## src/rtl/wrom_burst_arbiter_if.sv

```systemverilog
// Requester/ROM-side bundle of the weights-ROM burst arbiter.
// Define WROM_ARB_LOCK_EN to add the per-requester req_lock inputs.
interface wrom_burst_arbiter_if #(
  parameter int N    = 8,
  parameter int AW   = 8,
  parameter int NREQ = 2,
  parameter int LW   = 5
);
  logic [NREQ-1:0]    req;
  logic [NREQ*AW-1:0] req_addr;
  logic [NREQ*LW-1:0] req_len;
  logic [NREQ*AW-1:0] req_stride;
  logic [NREQ-1:0]    gnt;
  logic               busy;
  logic [AW-1:0]      rom_addr;
  logic [N-1:0]       rom_data;
  logic               rd_valid;
  logic [N-1:0]       rd_data;
  logic [1:0]         rd_id;
  logic               rd_last;
`ifdef WROM_ARB_LOCK_EN
  logic [NREQ-1:0]    req_lock;

  modport master (
    output req, req_addr, req_len, req_stride, req_lock, rom_data,
    input  gnt, busy, rom_addr, rd_valid, rd_data, rd_id, rd_last
  );
  modport slave (
    input  req, req_addr, req_len, req_stride, req_lock, rom_data,
    output gnt, busy, rom_addr, rd_valid, rd_data, rd_id, rd_last
  );
`else
  modport master (
    output req, req_addr, req_len, req_stride, rom_data,
    input  gnt, busy, rom_addr, rd_valid, rd_data, rd_id, rd_last
  );
  modport slave (
    input  req, req_addr, req_len, req_stride, rom_data,
    output gnt, busy, rom_addr, rd_valid, rd_data, rd_id, rd_last
  );
`endif
endinterface

```

## src/rtl/wrom_burst_arbiter.sv

```systemverilog
// Round-robin strided-burst arbiter in front of the shared 1-cycle-latency weights ROM.
// Optional macro WROM_ARB_LOCK_EN: a locked requester keeps the ROM for up to 8 bursts.
module wrom_burst_arbiter #(
  parameter int N    = 8,
  parameter int AW   = 8,
  parameter int NREQ = 2,
  parameter int LW   = 5
) (
  input logic clk,
  input logic rst,
  wrom_burst_arbiter_if.slave bus
);
  typedef enum logic [1:0] {IDLE, BURST, DRAIN} state_t;

  state_t          state_q, state_d;
  logic [AW-1:0]   cur_addr_q, cur_addr_d, stride_q, stride_d, rom_addr_q, rom_addr_d;
  logic [LW-1:0]   cnt_q, cnt_d;
  logic [1:0]      id_q, id_d, rr_ptr_q, rr_ptr_d;
  logic [1:0]      iss_id_q, iss_id_d, rd_id_q, rd_id_d;
  logic [NREQ-1:0] gnt_q, gnt_d;
  logic            busy_q, busy_d, done_q, done_d;
  logic            iss_q, iss_d, iss_last_q, iss_last_d;
  logic            rd_valid_q, rd_valid_d, rd_last_q, rd_last_d;

  logic            rr_found;
  logic [1:0]      rr_pick;
  logic            grant;
  logic [1:0]      gid;
  logic [NREQ-1:0] gnt_sel;
  logic [AW-1:0]   addr_v [NREQ];
  logic [AW-1:0]   stride_v [NREQ];
  logic [LW-1:0]   len_v [NREQ];
  logic [AW-1:0]   sel_addr, sel_stride;
  logic [LW-1:0]   sel_len;

  // First asserted request scanning upward from the requester after rr_ptr.
  always_comb begin
    logic [NREQ-1:0] rot;
    rot      = '0;
    rr_found = 1'b0;
    rr_pick  = '0;
    for (int k = 1; k <= NREQ; k++) begin
      rot = bus.req >> ((int'(rr_ptr_q) + k) % NREQ);
      if (!rr_found && rot[0]) begin
        rr_found = 1'b1;
        rr_pick  = 2'((int'(rr_ptr_q) + k) % NREQ);
      end
    end
  end

`ifdef WROM_ARB_LOCK_EN
  logic            lock_pend_q, lock_pend_d;
  logic [3:0]      run_q, run_d;
  logic [NREQ-1:0] own_req_v, own_lock_v;
  logic            lock_grant;

  for (genvar gi = 0; gi < NREQ; gi++) begin : g_own
    assign own_req_v[gi]  = (id_q == 2'(gi)) && bus.req[gi];
    assign own_lock_v[gi] = (id_q == 2'(gi)) && bus.req[gi] && bus.req_lock[gi];
  end

  assign lock_grant = lock_pend_q && (|own_req_v);
  assign grant      = lock_grant || rr_found;
  assign gid        = lock_grant ? id_q : rr_pick;
`else
  assign grant = rr_found;
  assign gid   = rr_pick;
`endif

  for (genvar gi = 0; gi < NREQ; gi++) begin : g_fields
    assign gnt_sel[gi]  = (gid == 2'(gi));
    assign addr_v[gi]   = gnt_sel[gi] ? bus.req_addr[gi*AW +: AW]   : '0;
    assign stride_v[gi] = gnt_sel[gi] ? bus.req_stride[gi*AW +: AW] : '0;
    assign len_v[gi]    = gnt_sel[gi] ? bus.req_len[gi*LW +: LW]    : '0;
  end

  always_comb begin
    sel_addr   = '0;
    sel_stride = '0;
    sel_len    = '0;
    for (int k = 0; k < NREQ; k++) begin
      sel_addr   = sel_addr | addr_v[k];
      sel_stride = sel_stride | stride_v[k];
      sel_len    = sel_len | len_v[k];
    end
  end

  always_comb begin
    state_d    = state_q;
    cur_addr_d = cur_addr_q;
    stride_d   = stride_q;
    cnt_d      = cnt_q;
    id_d       = id_q;
    rr_ptr_d   = rr_ptr_q;
    rom_addr_d = rom_addr_q;
    busy_d     = busy_q;
    done_d     = done_q;
    gnt_d      = '0;
    iss_d      = 1'b0;
    iss_last_d = 1'b0;
    iss_id_d   = id_q;
    // Read-return stage lines up with rom_data, one cycle behind the issued address.
    rd_valid_d = iss_q;
    rd_last_d  = iss_q && iss_last_q;
    rd_id_d    = iss_id_q;
`ifdef WROM_ARB_LOCK_EN
    lock_pend_d = lock_pend_q;
    run_d       = run_q;
`endif
    unique case (state_q)
      IDLE: begin
        busy_d = 1'b0;
`ifdef WROM_ARB_LOCK_EN
        lock_pend_d = 1'b0;
`endif
        if (grant) begin
          gnt_d      = gnt_sel;
          id_d       = gid;
          rr_ptr_d   = gid;
          cur_addr_d = sel_addr;
          stride_d   = sel_stride;
          cnt_d      = sel_len;
          done_d     = 1'b0;
          busy_d     = 1'b1;
          state_d    = BURST;
`ifdef WROM_ARB_LOCK_EN
          run_d = lock_grant ? run_q + 4'd1 : 4'd1;
`endif
        end
      end
      BURST: begin
        busy_d = 1'b1;
        // One extra BURST cycle after the last address lets the last word reach DRAIN.
        if (done_q) begin
          state_d = DRAIN;
        end else begin
          rom_addr_d = cur_addr_q;
          cur_addr_d = cur_addr_q + stride_q;
          iss_d      = 1'b1;
          iss_last_d = (cnt_q == '0);
          if (cnt_q == '0) done_d = 1'b1;
          else             cnt_d  = cnt_q - LW'(1);
        end
      end
      DRAIN: begin
        busy_d  = 1'b0;
        state_d = IDLE;
`ifdef WROM_ARB_LOCK_EN
        lock_pend_d = (|own_lock_v) && (run_q < 4'd8);
`endif
      end
      default: state_d = IDLE;
    endcase
  end

  always_ff @(posedge clk) begin
    if (rst) begin
      state_q    <= IDLE;
      cur_addr_q <= '0;
      stride_q   <= '0;
      cnt_q      <= '0;
      id_q       <= '0;
      rr_ptr_q   <= 2'(NREQ - 1);
      rom_addr_q <= '0;
      busy_q     <= 1'b0;
      done_q     <= 1'b0;
      gnt_q      <= '0;
      iss_q      <= 1'b0;
      iss_last_q <= 1'b0;
      iss_id_q   <= '0;
      rd_valid_q <= 1'b0;
      rd_last_q  <= 1'b0;
      rd_id_q    <= '0;
`ifdef WROM_ARB_LOCK_EN
      lock_pend_q <= 1'b0;
      run_q       <= '0;
`endif
    end else begin
      state_q    <= state_d;
      cur_addr_q <= cur_addr_d;
      stride_q   <= stride_d;
      cnt_q      <= cnt_d;
      id_q       <= id_d;
      rr_ptr_q   <= rr_ptr_d;
      rom_addr_q <= rom_addr_d;
      busy_q     <= busy_d;
      done_q     <= done_d;
      gnt_q      <= gnt_d;
      iss_q      <= iss_d;
      iss_last_q <= iss_last_d;
      iss_id_q   <= iss_id_d;
      rd_valid_q <= rd_valid_d;
      rd_last_q  <= rd_last_d;
      rd_id_q    <= rd_id_d;
`ifdef WROM_ARB_LOCK_EN
      lock_pend_q <= lock_pend_d;
      run_q       <= run_d;
`endif
    end
  end

  assign bus.gnt      = gnt_q;
  assign bus.busy     = busy_q;
  assign bus.rom_addr = rom_addr_q;
  assign bus.rd_valid = rd_valid_q;
  assign bus.rd_last  = rd_last_q;
  assign bus.rd_id    = rd_id_q;
  assign bus.rd_data  = bus.rom_data;
endmodule

```

## src/flat_wrapper.sv

```systemverilog
// flat-port wrapper written by rule: the top's interface ports become plain ports
module wrom_burst_arbiter_flat 
#(
  parameter int N    = 8,
  parameter int AW   = 8,
  parameter int NREQ = 2,
  parameter int LW   = 5
)
  (clk, rst, bus_req, bus_req_addr, bus_req_len, bus_req_stride, bus_rom_data, bus_gnt, bus_busy, bus_rom_addr, bus_rd_valid, bus_rd_data, bus_rd_id, bus_rd_last);
  wrom_burst_arbiter_if #(.N(N), .AW(AW), .NREQ(NREQ), .LW(LW)) bus_i ();
  input logic clk;
  input logic rst;
  input wire logic [$bits(bus_i.req)-1:0] bus_req;
  input wire logic [$bits(bus_i.req_addr)-1:0] bus_req_addr;
  input wire logic [$bits(bus_i.req_len)-1:0] bus_req_len;
  input wire logic [$bits(bus_i.req_stride)-1:0] bus_req_stride;
  input wire logic [$bits(bus_i.rom_data)-1:0] bus_rom_data;
  output wire logic [$bits(bus_i.gnt)-1:0] bus_gnt;
  output wire logic [$bits(bus_i.busy)-1:0] bus_busy;
  output wire logic [$bits(bus_i.rom_addr)-1:0] bus_rom_addr;
  output wire logic [$bits(bus_i.rd_valid)-1:0] bus_rd_valid;
  output wire logic [$bits(bus_i.rd_data)-1:0] bus_rd_data;
  output wire logic [$bits(bus_i.rd_id)-1:0] bus_rd_id;
  output wire logic [$bits(bus_i.rd_last)-1:0] bus_rd_last;
  assign bus_i.req = bus_req;
  assign bus_i.req_addr = bus_req_addr;
  assign bus_i.req_len = bus_req_len;
  assign bus_i.req_stride = bus_req_stride;
  assign bus_i.rom_data = bus_rom_data;
  assign bus_gnt = bus_i.gnt;
  assign bus_busy = bus_i.busy;
  assign bus_rom_addr = bus_i.rom_addr;
  assign bus_rd_valid = bus_i.rd_valid;
  assign bus_rd_data = bus_i.rd_data;
  assign bus_rd_id = bus_i.rd_id;
  assign bus_rd_last = bus_i.rd_last;
  wrom_burst_arbiter #(.N(N), .AW(AW), .NREQ(NREQ), .LW(LW)) u_core (.clk(clk), .rst(rst), .bus(bus_i));
endmodule
```

## config.mk

```make
export PLATFORM = ihp-sg13g2
export DESIGN_NAME = wrom_burst_arbiter_flat
export DESIGN_NICKNAME = d
export VERILOG_FILES = /design/src/rtl/wrom_burst_arbiter_if.sv /design/src/rtl/wrom_burst_arbiter.sv /design/src/flat_wrapper.sv
export SDC_FILE = /design/constraint.sdc
export NUM_CORES = 1
export LEC_CHECK = 0
export BUFFER_PORTS_ARGS = -buffer_cell sg13g2_buf_2
export CAP_MARGIN = 20
export CORE_ASPECT_RATIO = 0.5
export CORE_MARGIN = 24
export CORE_UTILIZATION = 58
export DETAILED_ROUTE_END_ITERATION = 10
export PLACE_DENSITY = 0.9
export SLEW_MARGIN = 20
export SYNTH_ARGS = -nofsm -noshare
export SYNTH_HDL_FRONTEND = slang
export SYNTH_SLANG_ARGS = --single-unit
```

## constraint.sdc

```tcl
create_clock -name clk -period 2.71 [get_ports clk]
set_input_delay 0.1355 -clock clk [delete_from_list [all_inputs] [get_ports clk]]
set_output_delay 0.1355 -clock clk [all_outputs]
set_load 0.005 [all_outputs]
```

## ihp-sg13g2_excerpts/config.mk

```make
# From ihp-sg13g2/config.mk (excerpt)
# The design's config.mk overrides what is set with ?=.
export DONT_USE_CELLS += \
sg13g2_lgcp_1 \
sg13g2_sighold \
sg13g2_slgcp_1 \
sg13g2_dfrbp_2
export IO_PLACER_V ?= Metal2
export IO_PLACER_H ?= Metal3
export CORE_MARGIN ?= 17.5
export PLACE_DENSITY ?= 0.65
export MIN_ROUTING_LAYER    ?= Metal2
export MAX_ROUTING_LAYER    ?= Metal5
```

## ihp-sg13g2_excerpts/tech.lef

```lef
# From ihp-sg13g2/lef/sg13g2_tech.lef (excerpt)
LAYER Metal2
  TYPE ROUTING ;
  DIRECTION VERTICAL ;
  PITCH 0.48 ;
  WIDTH 0.20 ;
END Metal2
LAYER Metal3
  TYPE ROUTING ;
  DIRECTION HORIZONTAL ;
  PITCH 0.42 ;
  WIDTH 0.20 ;
END Metal3
LAYER Metal4
  TYPE ROUTING ;
  DIRECTION VERTICAL ;
  PITCH 0.48 ;
  WIDTH 0.20 ;
END Metal4
LAYER Metal5
  TYPE ROUTING ;
  DIRECTION HORIZONTAL ;
  PITCH 0.42 ;
  WIDTH 0.20 ;
END Metal5
# From ihp-sg13g2/lef/sg13g2_stdcell.lef (excerpt)
SITE CoreSite
  CLASS CORE ;
  SIZE 0.48 BY 3.78 ;
END CoreSite
```

## ihp-sg13g2_excerpts/setRC.tcl

```tcl
# From ihp-sg13g2/setRC.tcl (excerpt)
# kohm/um and pF/um, for estimates until the routed wires are extracted.
set_layer_rc -layer Metal2 -resistance 2.53519E-03 -capacitance 1.69121E-04
set_layer_rc -layer Metal3 -resistance 1.54329E-03 -capacitance 1.82832E-04
set_layer_rc -layer Metal4 -resistance 6.31424E-04 -capacitance 1.66454E-04
set_layer_rc -layer Metal5 -resistance 6.84051E-04 -capacitance 8.57431E-05
set_wire_rc -signal -resistance 2.07259E-03 -capacitance 1.73072E-04
set_wire_rc -clock -resistance 2.48603E-03 -capacitance 1.44812E-04
```

## ihp-sg13g2_excerpts/cells.lib

```liberty
/* An excerpt, not the whole library; the values are those that the flow read. It holds, for a
   selection of cell families, the type with the most total area after synthesis of run 1. Some
   cells of the worst setup path after synthesis of run 1 are included. Delay tables are given for
   some arcs of that path. Where several tables fit an arc's edges, the slowest sets its delay;
   tables that set no delay on this path are left out. Further tables are examples, with their first
   few index points only. Everything else is left out. */
/* ihp-sg13g2/lib/sg13g2_stdcell_typ_1p20V_25C.lib */
library (sg13g2_stdcell_typ_1p20V_25C) {
  delay_model : table_lookup;
  capacitive_load_unit (1,pf);
  leakage_power_unit : "1pW";
  time_unit : "1ns";
  voltage_unit : "1V";
  nom_temperature : 25;
  nom_voltage : 1.2;
  operating_conditions (sg13g2_stdcell_typ_1p20V_25C) {
    process : 1;
    temperature : 25;
    voltage : 1.2;
  }
  power_lut_template (POWER_7x7ds1) {
    variable_1 : input_transition_time;
    variable_2 : total_output_net_capacitance;
  }
  lu_table_template (TIMING_DELAY_7x7ds1) {
    variable_1 : input_net_transition;
    variable_2 : total_output_net_capacitance;
  }
  power_lut_template (passive_POWER_7x1ds1) {
    variable_1 : input_transition_time;
  }
  cell (sg13g2_a22oi_1) {
    area : 10.8486;
    pin (Y) {
      direction : "output";
      function : "!((A1*A2)+(B1*B2))";
      timing () {
        related_pin : "B2";
        timing_sense : negative_unate;
        timing_type : combinational;
        when : "(A1 * !A2)";
        cell_fall (TIMING_DELAY_7x7ds1) {
          index_1 ("0.0186, 0.0966, 0.174, 0.3294, 0.6408, 1.263, 2.5074");
          index_2 ("0.001, 0.0234, 0.039, 0.0648, 0.108, 0.18, 0.3");
          values ( \
            "0.0346027, 0.128508, 0.192537, 0.297978, 0.474808, 0.768829, 1.25867", \
            "0.0598503, 0.170419, 0.23514, 0.340913, 0.517417, 0.811947, 1.30177", \
            "0.0741788, 0.206527, 0.275347, 0.382694, 0.559502, 0.853616, 1.34394", \
            "0.0935818, 0.263053, 0.343488, 0.461037, 0.642365, 0.936887, 1.42612", \
            "0.1207, 0.346919, 0.449692, 0.590871, 0.795374, 1.10384, 1.59528", \
            "0.156251, 0.466003, 0.601299, 0.786018, 1.0386, 1.39681, 1.92503", \
            "0.202641, 0.623543, 0.812434, 1.06019, 1.39482, 1.84742, 2.47895" \
          );
        }
      }
    }
    pin (A1) {
      direction : "input";
      capacitance : 0.00310361;
      rise_capacitance : 0.00308057;
      fall_capacitance : 0.00312665;
    }
    pin (A2) {
      direction : "input";
      capacitance : 0.00309569;
      rise_capacitance : 0.00314706;
      fall_capacitance : 0.00304433;
    }
    pin (B1) {
      direction : "input";
      capacitance : 0.00303787;
      rise_capacitance : 0.00317505;
      fall_capacitance : 0.0029007;
    }
    pin (B2) {
      direction : "input";
      capacitance : 0.00301539;
      rise_capacitance : 0.00307879;
      fall_capacitance : 0.002952;
    }
  }
  cell (sg13g2_dfrbpq_1) {
    area : 48.9888;
    cell_leakage_power : 510.516;
    pin (Q) {
      direction : "output";
      function : "IQ";
      timing () {
        related_pin : "CLK";
        timing_sense : non_unate;
        timing_type : rising_edge;
        cell_rise (TIMING_DELAY_7x7ds1) {
          index_1 ("0.0186, 0.0966, 0.174, 0.3294, 0.6408, 1.263, 2.5074");
          index_2 ("0.001, 0.0234, 0.039, 0.0648, 0.108, 0.18, 0.3");
          values ( \
            "0.156312, 0.221556, 0.264872, 0.336742, 0.456284, 0.655461, 0.98727", \
            "0.193883, 0.259702, 0.303134, 0.374646, 0.494267, 0.693571, 1.02603", \
            "0.219552, 0.28525, 0.328671, 0.400172, 0.519756, 0.718981, 1.05283", \
            "0.258003, 0.323679, 0.367198, 0.438686, 0.558207, 0.75734, 1.0894", \
            "0.313349, 0.378983, 0.422406, 0.494019, 0.613563, 0.812697, 1.14462", \
            "0.389671, 0.455303, 0.498808, 0.570266, 0.689911, 0.889149, 1.22102", \
            "0.492522, 0.55849, 0.601935, 0.673454, 0.793027, 0.992345, 1.32417" \
          );
        }
      }
    }
    pin (CLK) {
      direction : "input";
      capacitance : 0.00276968;
      rise_capacitance : 0.00296935;
      fall_capacitance : 0.00253673;
      internal_power () {
        rise_power (passive_POWER_7x1ds1) {
          index_1 ("0.0186, 0.0966, 0.174");
          values ( \
            "0.0110468, 0.0106605, 0.0106869" \
          );
        }
      }
    }
    pin (D) {
      direction : "input";
      capacitance : 0.00141962;
      rise_capacitance : 0.00140953;
      fall_capacitance : 0.00142972;
    }
    pin (RESET_B) {
      direction : "input";
      capacitance : 0.00508666;
      rise_capacitance : 0.00509659;
      fall_capacitance : 0.00507838;
    }
    ff (IQ,IQN) {
      clear : "RESET_B'";
      clocked_on : "CLK";
      next_state : "D";
    }
  }
  cell (sg13g2_mux2_1) {
    area : 18.144;
    cell_leakage_power : 246.339;
    pin (X) {
      direction : "output";
      function : "(!S*A0)+(S*A1)";
      internal_power () {
        related_pin : "S";
        rise_power (POWER_7x7ds1) {
          index_1 ("0.0186, 0.0966, 0.174");
          index_2 ("0.001, 0.0234, 0.039");
          values ( \
            "0.00907677, 0.00945737, 0.00948487", \
            "0.00898543, 0.00934673, 0.00940513", \
            "0.00895423, 0.00924473, 0.00930633" \
          );
        }
      }
    }
    pin (A0) {
      direction : "input";
      capacitance : 0.00278055;
      rise_capacitance : 0.00282301;
      fall_capacitance : 0.00273808;
    }
    pin (A1) {
      direction : "input";
      capacitance : 0.00288461;
      rise_capacitance : 0.0029269;
      fall_capacitance : 0.00284232;
    }
    pin (S) {
      direction : "input";
      capacitance : 0.00505031;
      rise_capacitance : 0.00509659;
      fall_capacitance : 0.00500403;
    }
  }
  cell (sg13g2_nand2_1) {
    area : 7.2576;
    cell_leakage_power : 81.2456;
    pin (Y) {
      direction : "output";
      function : "!(A*B)";
    }
    pin (A) {
      direction : "input";
      capacitance : 0.00288593;
      rise_capacitance : 0.00292764;
      fall_capacitance : 0.00284422;
    }
    pin (B) {
      direction : "input";
      capacitance : 0.00297812;
      rise_capacitance : 0.00309603;
      fall_capacitance : 0.0028602;
    }
  }
  cell (sg13g2_nor4_2) {
    area : 21.7728;
    pin (Y) {
      direction : "output";
      function : "!(A+B+C+D)";
      timing () {
        related_pin : "B";
        timing_sense : negative_unate;
        timing_type : combinational;
        cell_rise (TIMING_DELAY_7x7ds1) {
          index_1 ("0.0186, 0.0966, 0.174, 0.3294, 0.6408, 1.263, 2.5074");
          index_2 ("0.001, 0.0468, 0.078, 0.1296, 0.216, 0.36, 0.6");
          values ( \
            "0.106402, 0.381209, 0.565723, 0.870422, 1.38039, 2.23012, 3.64633", \
            "0.131772, 0.407908, 0.592791, 0.898184, 1.40872, 2.25888, 3.6756", \
            "0.148284, 0.429142, 0.614416, 0.91995, 1.43094, 2.28123, 3.69725", \
            "0.171035, 0.469407, 0.655678, 0.961455, 1.47611, 2.32276, 3.73989", \
            "0.198486, 0.541047, 0.735455, 1.04524, 1.55715, 2.40812, 3.82583", \
            "0.229612, 0.652975, 0.869757, 1.19948, 1.724, 2.5772, 3.99471", \
            "0.283305, 0.82364, 1.08197, 1.45514, 2.02385, 2.90841, 4.33699" \
          );
        }
      }
    }
    pin (A) {
      direction : "input";
      capacitance : 0.00575888;
      rise_capacitance : 0.00569235;
      fall_capacitance : 0.0058254;
    }
    pin (B) {
      direction : "input";
      capacitance : 0.00571716;
      rise_capacitance : 0.00569981;
      fall_capacitance : 0.0057345;
    }
    pin (C) {
      direction : "input";
      capacitance : 0.00567206;
      rise_capacitance : 0.00570015;
      fall_capacitance : 0.00564397;
    }
    pin (D) {
      direction : "input";
      capacitance : 0.00553397;
      rise_capacitance : 0.00571868;
      fall_capacitance : 0.00534926;
    }
  }
}
```

# == Yosys cells after proc, flatten, opt, wreduce, memory -nomap -nowiden ==
# Index checks and enable logic that the tools add are counted.
# classes
add_sub_neg,4
eq_ne,7
shift,2
n_mux,27
bitwise,9
n_reduce_logical,17
# op_table
op,n
$shr A2 B32 Y1,2
$mux W8,6
$mux W5,5
$or A8 B8 Y8,2
$pmux W8 S2,1
$pmux W5 S2,1
$add A8 B8 Y8,1
$mux W2,4
$reduce_and A2 Y1,4
$mux W1,7
$reduce_or A3 Y1,2
$logic_not A5 Y1,1
$or A5 B5 Y5,1
$sub A5 B1 Y5 const B,1
$eq A2 B1 Y1 const B,2
$logic_not A2 Y1,2
$ne A2 B1 Y1 const B,2
$ne A2 B2 Y1 const B,2
$not A1 Y1,4
$pmux W2 S2,1
$reduce_and A4 Y1,1
$pmux W1 S3,1
$reduce_and A3 Y1,1
$reduce_bool A3 Y1,1
8 further kinds,11
# totals
reg_bits,46
inputBits,54
output_inout_bits,23
word_cells,82

# == Depth between registers and ports, before layout ==
# Gate-level depths: netlist of run 1.
# logic_depth
ltp_word,12
ltp_mapped,7
mapped_depth_nobuf,6

# == Worst setup path after synthesis of run 1 ==
# No wires, ideal clock.
# synth_path
kind,register -> register
startpoint,reg u_core.cur_addr_q[1]
endpoint,reg u_core.cur_addr_q[5]
setup_time_ps,135
arrival_ps,1053
required_time_ps,2575
setup_slack_ps,1523
path_stages_with_launch,7
n_path_buf,0
period_less_slack_ps,1187
cell_sequence,dfrbpq_1 a22oi_1 o21ai_1 a21oi_2 a221oi_1 mux2_1 nor4_2
# synth_via
elab_chain_cells,3
# synth_lines
item,line_no,rtl
start: declaration,wrom_burst_arbiter.sv:16,"logic [AW-1:0] cur_addr_q, cur_addr_d, stride_q, stride_d, rom_addr_q, rom_addr_d;"
start signal: assignment,wrom_burst_arbiter.sv:180,cur_addr_q <= cur_addr_d;
$add A8 B8 Y8,wrom_burst_arbiter.sv:138,cur_addr_d = cur_addr_q + stride_q;
$mux W8,wrom_burst_arbiter.sv:134,if (done_q) begin
$pmux W8 S2,wrom_burst_arbiter.sv:110,unique case (state_q)
# No other way between the ends. The select of a mux whose other input is x is not followed.
# A chain may end at the register's enable or synchronous reset.

# == Worst setup path in the final report of run 1 ==
# layout_path
startpoint,reg u_core.cur_addr_q[1]
endpoint,reg u_core.cur_addr_q[7]
# Same word-level chain as after synthesis.

# == The excerpt's cells in the synthesized netlist of run 1 ==
# synth_cell_usage
lib_cell,n,area_um2
dfrbpq_1,43,2106.5
mux2_1,17,308.4
nand2_1,36,261.3
a22oi_1,4,43.4
nor4_2,1,21.8
other types (27),203,1897.9
all cells,304,4639.3

# == Worst setup path after synthesis of run 1, arc by arc ==
# No wires, ideal clock.
# synth_launch
kind,register -> register
launch_clk_at_ns,0.0000
# synth_arcs
lib_cell,pins,edges,in_slew_ns,fanout,load_cap_pF,arc_delay_ns
dfrbpq_1,CLK->Q,rise->rise,0.0000,7,0.0228,0.2106
a22oi_1,B2->Y,rise->fall,0.1007,2,0.0060,0.0855
o21ai_1,A2->Y,fall->rise,0.0745,3,0.0121,0.1599
a21oi_2,A2->Y,rise->fall,0.1580,5,0.0147,0.1183
a221oi_1,A1->Y,fall->rise,0.0762,1,0.0051,0.1647
mux2_1,S->X,rise->fall,0.1353,1,0.0057,0.1966
nor4_2,B->Y,fall->rise,0.0434,1,0.0014,0.1170
# synth_capture
arrival_ns,1.0526
required_time_ns,2.5753
setup_slack_ns,1.5228

==> results.py, run 1 <==
metrics = {
    "outcome": {
        "status": "finished, final reports clean",
    },
    "setup_path": {
        "critPathCaptureType": "register",
        "crit_required_ns": 2.80,
        "startpoint": "u_core.cur_addr_q[1]$_SDFFE_PP0P_",
        "r2r-start": "u_core.cur_addr_q[1]$_SDFFE_PP0P_",
        "cp_data_arrival_time_ns": 1.56,
        "worst-path-max-fanout": 7,
        "crit_path_start_kind": "register",
        "critPathKind": "register to register",
    },
    "global_routing": {
        "grt_pass1_wl_microns": 15520,
        "grt_use_total_pct": 7.068,
        "grt_max_degree": 9,
        "antenna_found_initial": 0,
        "first_global_vias": 2353,
        "grt-ovfl-total": 0,
    },
    "clock_tree": {
        "cts_buffers": 9,
        "ctsResizeCount": 0,
        "cts_buffer_depth": 2,
        "cts_sinks": 43,
        "clk_pin_slew_worst_paths_ns": 0.04,
        "clock_latency_ns": 0.24,
        "cts_hold_buffers": 0,
        "postCtsSetupBuffers": 0,
        "cts_root_buf": "buf_4",
        "cts.htree.levels": 3,
        "cts_tree": "built",
    },
    "timing": {
        "fin_skew_ns": 0.006553,
        "min_period_ns": 1.472,
        "hold_violations": 0,
        "slew_headroom_pct": 82.46,
        "finalSetupViolCount": 0,
        "grt_setup_unrepaired": "no",
        "drv_slew": 0,
        "fmax_mhz": 679.2,
        "finalCritPeriodShare_pct": 54.33,
        "drv_fanout": 0,
        "finalSetupTns_ns": 0,
        "holdWs_ns": 0.04331,
        "tightest_slew_ns": 0.4399,
    },
    "die": {
        "rows": 16,
        "n_tap_cell": 0,
        "core_sq_um": 7635,
        "die_x_microns": 174.5,
        "die_h_microns": 111.2,
        "die_area_sq_um": 19410,
        "start_util_pct": 60.77,
        "ios": 77,
    },
    "placed_design": {
        "gp_congestion": 0.5306,
        "hpwl_microns": 8100,
        "numPortBuffers": 59,
    },
    "power_and_ir_drop": {
        "peakVddDrop_mv": 4.066,
        "leakagePower_uw": 0.1541,
        "totalPowerFinal_uw": 1549,
        "power.density_nw_per_um2": 277.5,
    },
    "worst_hold_path": {
        "holdCritPathClass": "input port to register",
        "min_from": "rst",
    },
    "finish": {
        "diodes": 0,
        "layout-drive-gt1-share_pct": 17.87,
        "syn_to_final_growth_pct": 20.30,
        "nets": 465,
    },
    "logic_synthesis": {
        "synth_area_leaders": "dfrbpq_1 (45%), mux2_1 (6.6%), nand2_1 (5.6%)",
        "yosys_warnings": 1,
        "ys_seq_elements": 43,
        "synth_area_per_cell_sq_um": 15.26,
        "synthCells": 304,
        "seq_area_frac_synth_pct": 45.41,
        "synth_cell_types": 32,
        "yosys.area.top_type": "dfrbpq_1",
        "mappedNetlistArea_sq_um": 4639,
        "synth_top_area_share_pct": 45.41,
        "ys.flop_type": "dfrbpq_1",
    },
    "drt": {
        "vias": 2373,
        "routed_wl_microns": 9947,
        "drc": 0,
        "drtPass1Iterations": 4,
        "viasPerCell": 5.732,
        "drt_iter0_drc": 196,
        "routedWlPerCell_microns": 24.03,
        "ant_nets": 0,
    },
    "run": {
        "drv_cap": 0,
    },
}
-- worst max-delay path, cell delays in order, from the launching register on --
cell and delay, ns:
dfrbpq_1 0.27, a22oi_1 0.11, o21ai_1 0.21, nand2_1 0.15, a221oi_1 0.27, xnor2_1 0.14, a221oi_1 0.17
-- layout by cell type (no fill, tap or decap) --
cell      instances
a21o_1            4
a21oi_1          27
a21oi_2           2
a221oi_1          7
a22oi_1           4
and2_1           11
and3_1            2
buf_1            18
buf_2            59
buf_4             9
dfrbpq_1         43
inv_1            10
mux2_1           17
nand2_1          36
nand2b_1          4
nand3_1           4
nand3b_1          2
nor2_1           36
nor2_2            1
nor2b_1           7
nor3_1           20
nor3_2            1
nor4_1            2
nor4_2            1
o21ai_1          21
or2_1             7
or3_1             4
or3_2             1
tiehi            43
tielo             1
xnor2_1           8
xor2_1            2
-- layer usage --
layer | GRT usage, % | up-vias | routed length [microns]
Metal5 | 0 | - | 0
Metal4 | 0.1167 | 0 | 329
Metal3 | 10.49 | 73 | 4287
Metal2 | 18.72 | 1057 | 5330
Metal1 | - | 1243 | -
-- report_power, final --
| part | internal, uW | total (uW) | switching (uW) |
|---|---|---|---|
| combinational | 132 | 294 | 162 |
| clock | 127 | 271 | 144 |
| sequential | 939 | 984 | 45.5 |
| total | 1200 | 1550 | 351 |
-- path summary, 6_finish.rpt --
check	slack, ns	cells past startpoint	to
worst max-delay path	1.24	6	u_core.cur_addr_q[7]$_SDFFE_PP0P_
worst min-delay path	0.04	2	u_core.bus.rd_id[0]$_SDFF_PP0_
worst max register to register	1.24	6	u_core.cur_addr_q[7]$_SDFFE_PP0P_
worst min register to register	0.26	1	u_core.bus.rd_id[0]$_SDFF_PP0_
-- synthesized netlist by cell type (4+ instances only) --
| library cell | number |
|---|---|
| dfrbpq_1 | 43 |
| mux2_1 | 17 |
| nand2b_1 | 4 |
| a21oi_1 | 27 |
| o21ai_1 | 21 |
| nand2_1 | 36 |
| buf_1 | 18 |
| nor3_1 | 20 |
| a22oi_1 | 4 |
| nand3_1 | 4 |
| nor2_1 | 36 |
| inv_1 | 5 |
| a221oi_1 | 7 |
| nor2b_1 | 7 |
| or3_1 | 4 |
| xnor2_1 | 8 |
| a21o_1 | 4 |
| and2_1 | 11 |
| or2_1 | 7 |
-- registers in the layout, summed over array words and instances (netlist names), 2 cells and up --
signal               count
u_core.stride_q          8
u_core.bus.gnt           2
u_core.bus.rom_addr      8
u_core.state_q           2
u_core.cnt_q             5
u_core.cur_addr_q        8
-- final cells by class --
type                       count  area (sq um)
tie                           44         319.3
fill                         376          2054
timing repair buffer          77         665.9
multi-input combinational    231          2304
clock inverter                 5         27.22
inverter                       5         27.22
sequential                    43          2107
clock buffer                   9         130.6
-- logic make-up (layout without fill, tap and decap cells) --
| group | after synthesis | in the layout | synth area share, % |
|---|---|---|---|
| AOI/OAI and AO/OA | 65 | 65 | 14.23 |
| xor gates and xnor gates | 10 | 10 | 3.129 |
| buffers and inverters | 28 | 96 | 4.615 |
| DFF | 43 | 43 | 45.41 |
| muxes | 17 | 17 | 6.649 |
| other | 2 | 44 | 0.3129 |
| and+or+nand+nor | 139 | 139 | 25.66 |
-- per-stage QoR --
step                cell area (sq um)  instances  util (%)  setup WS [ns]
global placement                 5423        400     71.03          1.347
finish                           5581        414     73.10          1.238
floorplan                        4944        346         -          1.523
detailed placement               5423        400     71.03          1.244
CTS                              5581        414     73.10          1.262
global route                     5581        414     73.10          1.127
No activity file was read; power rests on OpenSTA's default activity.
==> inputs of run 2 (changes only) <==
--- a/config.mk
+++ b/config.mk
@@ -9,9 +9,9 @@
 export CAP_MARGIN = 20
 export CORE_ASPECT_RATIO = 0.5
 export CORE_MARGIN = 24
-export CORE_UTILIZATION = 58
+export CORE_UTILIZATION = 54
 export DETAILED_ROUTE_END_ITERATION = 10
-export PLACE_DENSITY = 0.9
+export PLACE_DENSITY = 0.84
 export SLEW_MARGIN = 20
 export SYNTH_ARGS = -nofsm -noshare
 export SYNTH_HDL_FRONTEND = slang
==> constraint.sdc (replaced) <==
create_clock -name clk -period 1.4 [get_ports clk]
set_input_delay 0.07 -clock clk [delete_from_list [all_inputs] [get_ports clk]]
set_output_delay 0.07 -clock clk [all_outputs]
set_load 0.005 [all_outputs]
==> run 2 against run 1 <==
  * Critical path depth rose by 1
  * Register-to-register slack got worse by 1.2 ns
  * Die area rose by 4.8%
  * Sequential cell count did not move
  * Combinational power rose by 99%
  * First-iteration DRC count fell by 20%
  * Total power rose by 95%
  * Count of clock-buffer cells in the layout did not move
  * Clock power rose by 99%
  * Worst setup slack got worse by 1.2 ns
==> results.py, run 2 (synthesis gave the netlist of run 1 again) <==
metrics = {
    "global_routing": {
        "gr-usage-metal4_pct": 0.2282,
        "busiest_layer": "Metal2",
        "antenna_found_initial": 0,
        "first_global_vias": 2541,
        "grt_use_total_pct": 6.879,
        "grt-ovfl-total": 0,
        "grtUsagemetal3_pct": 10.83,
        "use_metal2_pct": 17.30,
        "grt_pass1_wl_microns": 15570,
        "grt_max_degree": 9,
    },
    "timing": {
        "finalCritPeriodShare_pct": 93.93,
        "tightest_slew_ns": 0.2864,
        "drv_slew": 0,
        "grt_setup_unrepaired": "no",
        "hold_violations": 0,
        "finalSetupViolCount": 0,
        "finalSetupTns_ns": 0,
        "min_period_ns": 1.315,
        "drv_fanout": 0,
        "slew_headroom_pct": 88.58,
        "fmax_mhz": 760.5,
        "fin_skew_ns": 0.009137,
        "holdWs_ns": 0.01196,
    },
    "power_and_ir_drop": {
        "netSwitchingFraction_pct": 22.88,
        "power_frac_seq_pct": 62.8,
        "p_switching_uw": 692.0,
        "power.density_nw_per_um2": 534.6,
        "pwr-share-comb_pct": 19.3,
        "internal_power_uw": 2332,
        "p_clk_share_pct": 17.8,
        "peakVddDrop_mv": 4.382,
        "leakagePower_uw": 0.1645,
    },
    "drt": {
        "drt_iter0_drc": 157,
        "routedWlPerCell_microns": 23.52,
        "vias": 2396,
        "wl_metal4_microns": 454,
        "drtPass1Iterations": 4,
        "drt-metal2-wl_microns": 4996,
        "wl_metal3_microns": 4402,
        "drc": 0,
        "ant_nets": 0,
        "routed_wl_microns": 9853,
        "viasPerCell": 5.718,
    },
    "run": {
        "drv_cap": 0,
    },
    "die": {
        "ios": 77,
        "n_tap_cell": 0,
        "die_x_microns": 179.1,
        "die_area_sq_um": 20330,
        "core_sq_um": 7925,
        "rows": 16,
        "start_util_pct": 58.54,
        "die_h_microns": 113.5,
    },
    "setup_path": {
        "slowest_delay_ns": 0.23,
        "worstPathCellList": "a22oi_1, o21ai_1, buf_2, a21oi_2, a221oi_1, mux2_1, nor4_2",
        "cp.buffers_inverters": 1,
        "cp_data_arrival_time_ns": 1.42,
        "worst-path-max-fanout": 5,
        "critPathKind": "register to register",
        "crit_path_top_delay_cell": "dfrbpq_1",
        "crit_required_ns": 1.50,
        "worst_path_dominant_cell_family": "compound AO/OA/AOI/OAI gates",
        "crit_path_start_kind": "register",
        "critPathCaptureType": "register",
    },
    "clock_tree": {
        "cts_buffers": 9,
        "cts_buffer_depth": 2,
        "clock_latency_ns": 0.24,
        "cts_sinks": 43,
        "cts_tree": "built",
        "cts.htree.levels": 3,
        "clk_pin_slew_worst_paths_ns": 0.05,
        "cts_root_buf": "buf_4",
    },
    "finish": {
        "final_cell_mix": "buf_2 (61), tiehi (43), dfrbpq_1 (41)",
        "mostFrequentLayoutCell": "buf_2",
        "nets": 470,
        "layout-drive-gt1-share_pct": 19.09,
        "fin_util_pct": 71.38,
        "syn_to_final_growth_pct": 21.94,
        "diodes": 0,
    },
    "outcome": {
        "status": "finished, final reports clean",
    },
    "placed_design": {
        "hpwl_microns": 8133,
        "gp_congestion": 0.5039,
        "numPortBuffers": 59,
    },
    "worst_hold_path": {
        "holdCritPathClass": "input port to register",
    },
}
[run 2: cell types whose count changed in the layout (fill, tap and decap cells not counted)]
cell      change
buf_1         +1
dfrbpq_1      -2
dfrbpq_2      +2
buf_2         +2
buf_8         +2
[run 2: worst paths after layout]
path	start	slack (ns)	end	cells past startpoint
max	u_core.stride_q[0]$_SDFFE_PP0P_	0.09	u_core.cur_addr_q[5]$_SDFFE_PP0P_	7
min	rst	0.01	u_core.bus.rd_id[0]$_SDFF_PP0_	2
max reg2reg	u_core.stride_q[0]$_SDFFE_PP0P_	0.09	u_core.cur_addr_q[5]$_SDFFE_PP0P_	7
min reg2reg	u_core.iss_id_q[0]$_SDFF_PP0_	0.26	u_core.bus.rd_id[0]$_SDFF_PP0_	1
[run 2: metrics by stage]
stage	std cells	total power [uW]	cell area [sq um]	worst slack (ns)
final	419	3025	5657	0.08501
after detailed placement	404	2491	5487	0.03169
after global routing	419	3170	5657	0.007366
after global placement	404	2456	5487	0.1490
after floorplan	346	2303	4944	0.2128
after CTS	418	3022	5645	0.01853
[run 2: area by class of cell]
| type | count | area (sq um) |
|---|---|---|
| Clock buffer | 9 | 130.6 |
| Clock inverter | 5 | 27.22 |
| Fill cell | 413 | 2268 |
| Inverter | 5 | 27.22 |
| Multi-Input combinational cell | 231 | 2304 |
| Sequential cell | 43 | 2110 |
| Tie cell | 44 | 319.3 |
| Timing Repair Buffer | 82 | 738.5 |
[run 2: power by group through the flow]
stage	logic, uW	clock network, uW	registers [uW]
2_1_floorplan	412	0	1890
3_3_place_gp	545	0	1910
3_5_place_dp	573	0	1920
4_1_cts	575	551	1900
5_1_grt	655	604	1910
6_report	585	540	1900
[run 2: worst reg2reg max path: cells and delay by family (launching register included)]
family,cells,stage delay [ns]
DFF,1,0.23
and+or+nand+nor,1,0.12
buffers and inverters,1,0.11
muxes,1,0.20
AOI/OAI and AO/OA,4,0.51
[run 2: timing repair]
action / 4_1_cts / 5_1_grt
setup endpoints to repair: 0 / 3
resized for setup: 0 / 2
hold endpoints to repair: 0 / 0
hold buffers: 0 / 0
setup buffers: 0 / 1
[run 2: routing by layer]
| metal | up-vias | share of wire (%) |
|---|---|---|
| Metal5 | - | 0 |
| Metal3 | 87 | 45 |
| Metal4 | 0 | 4.6 |
| Metal1 | 1253 | - |
| Metal2 | 1056 | 51 |
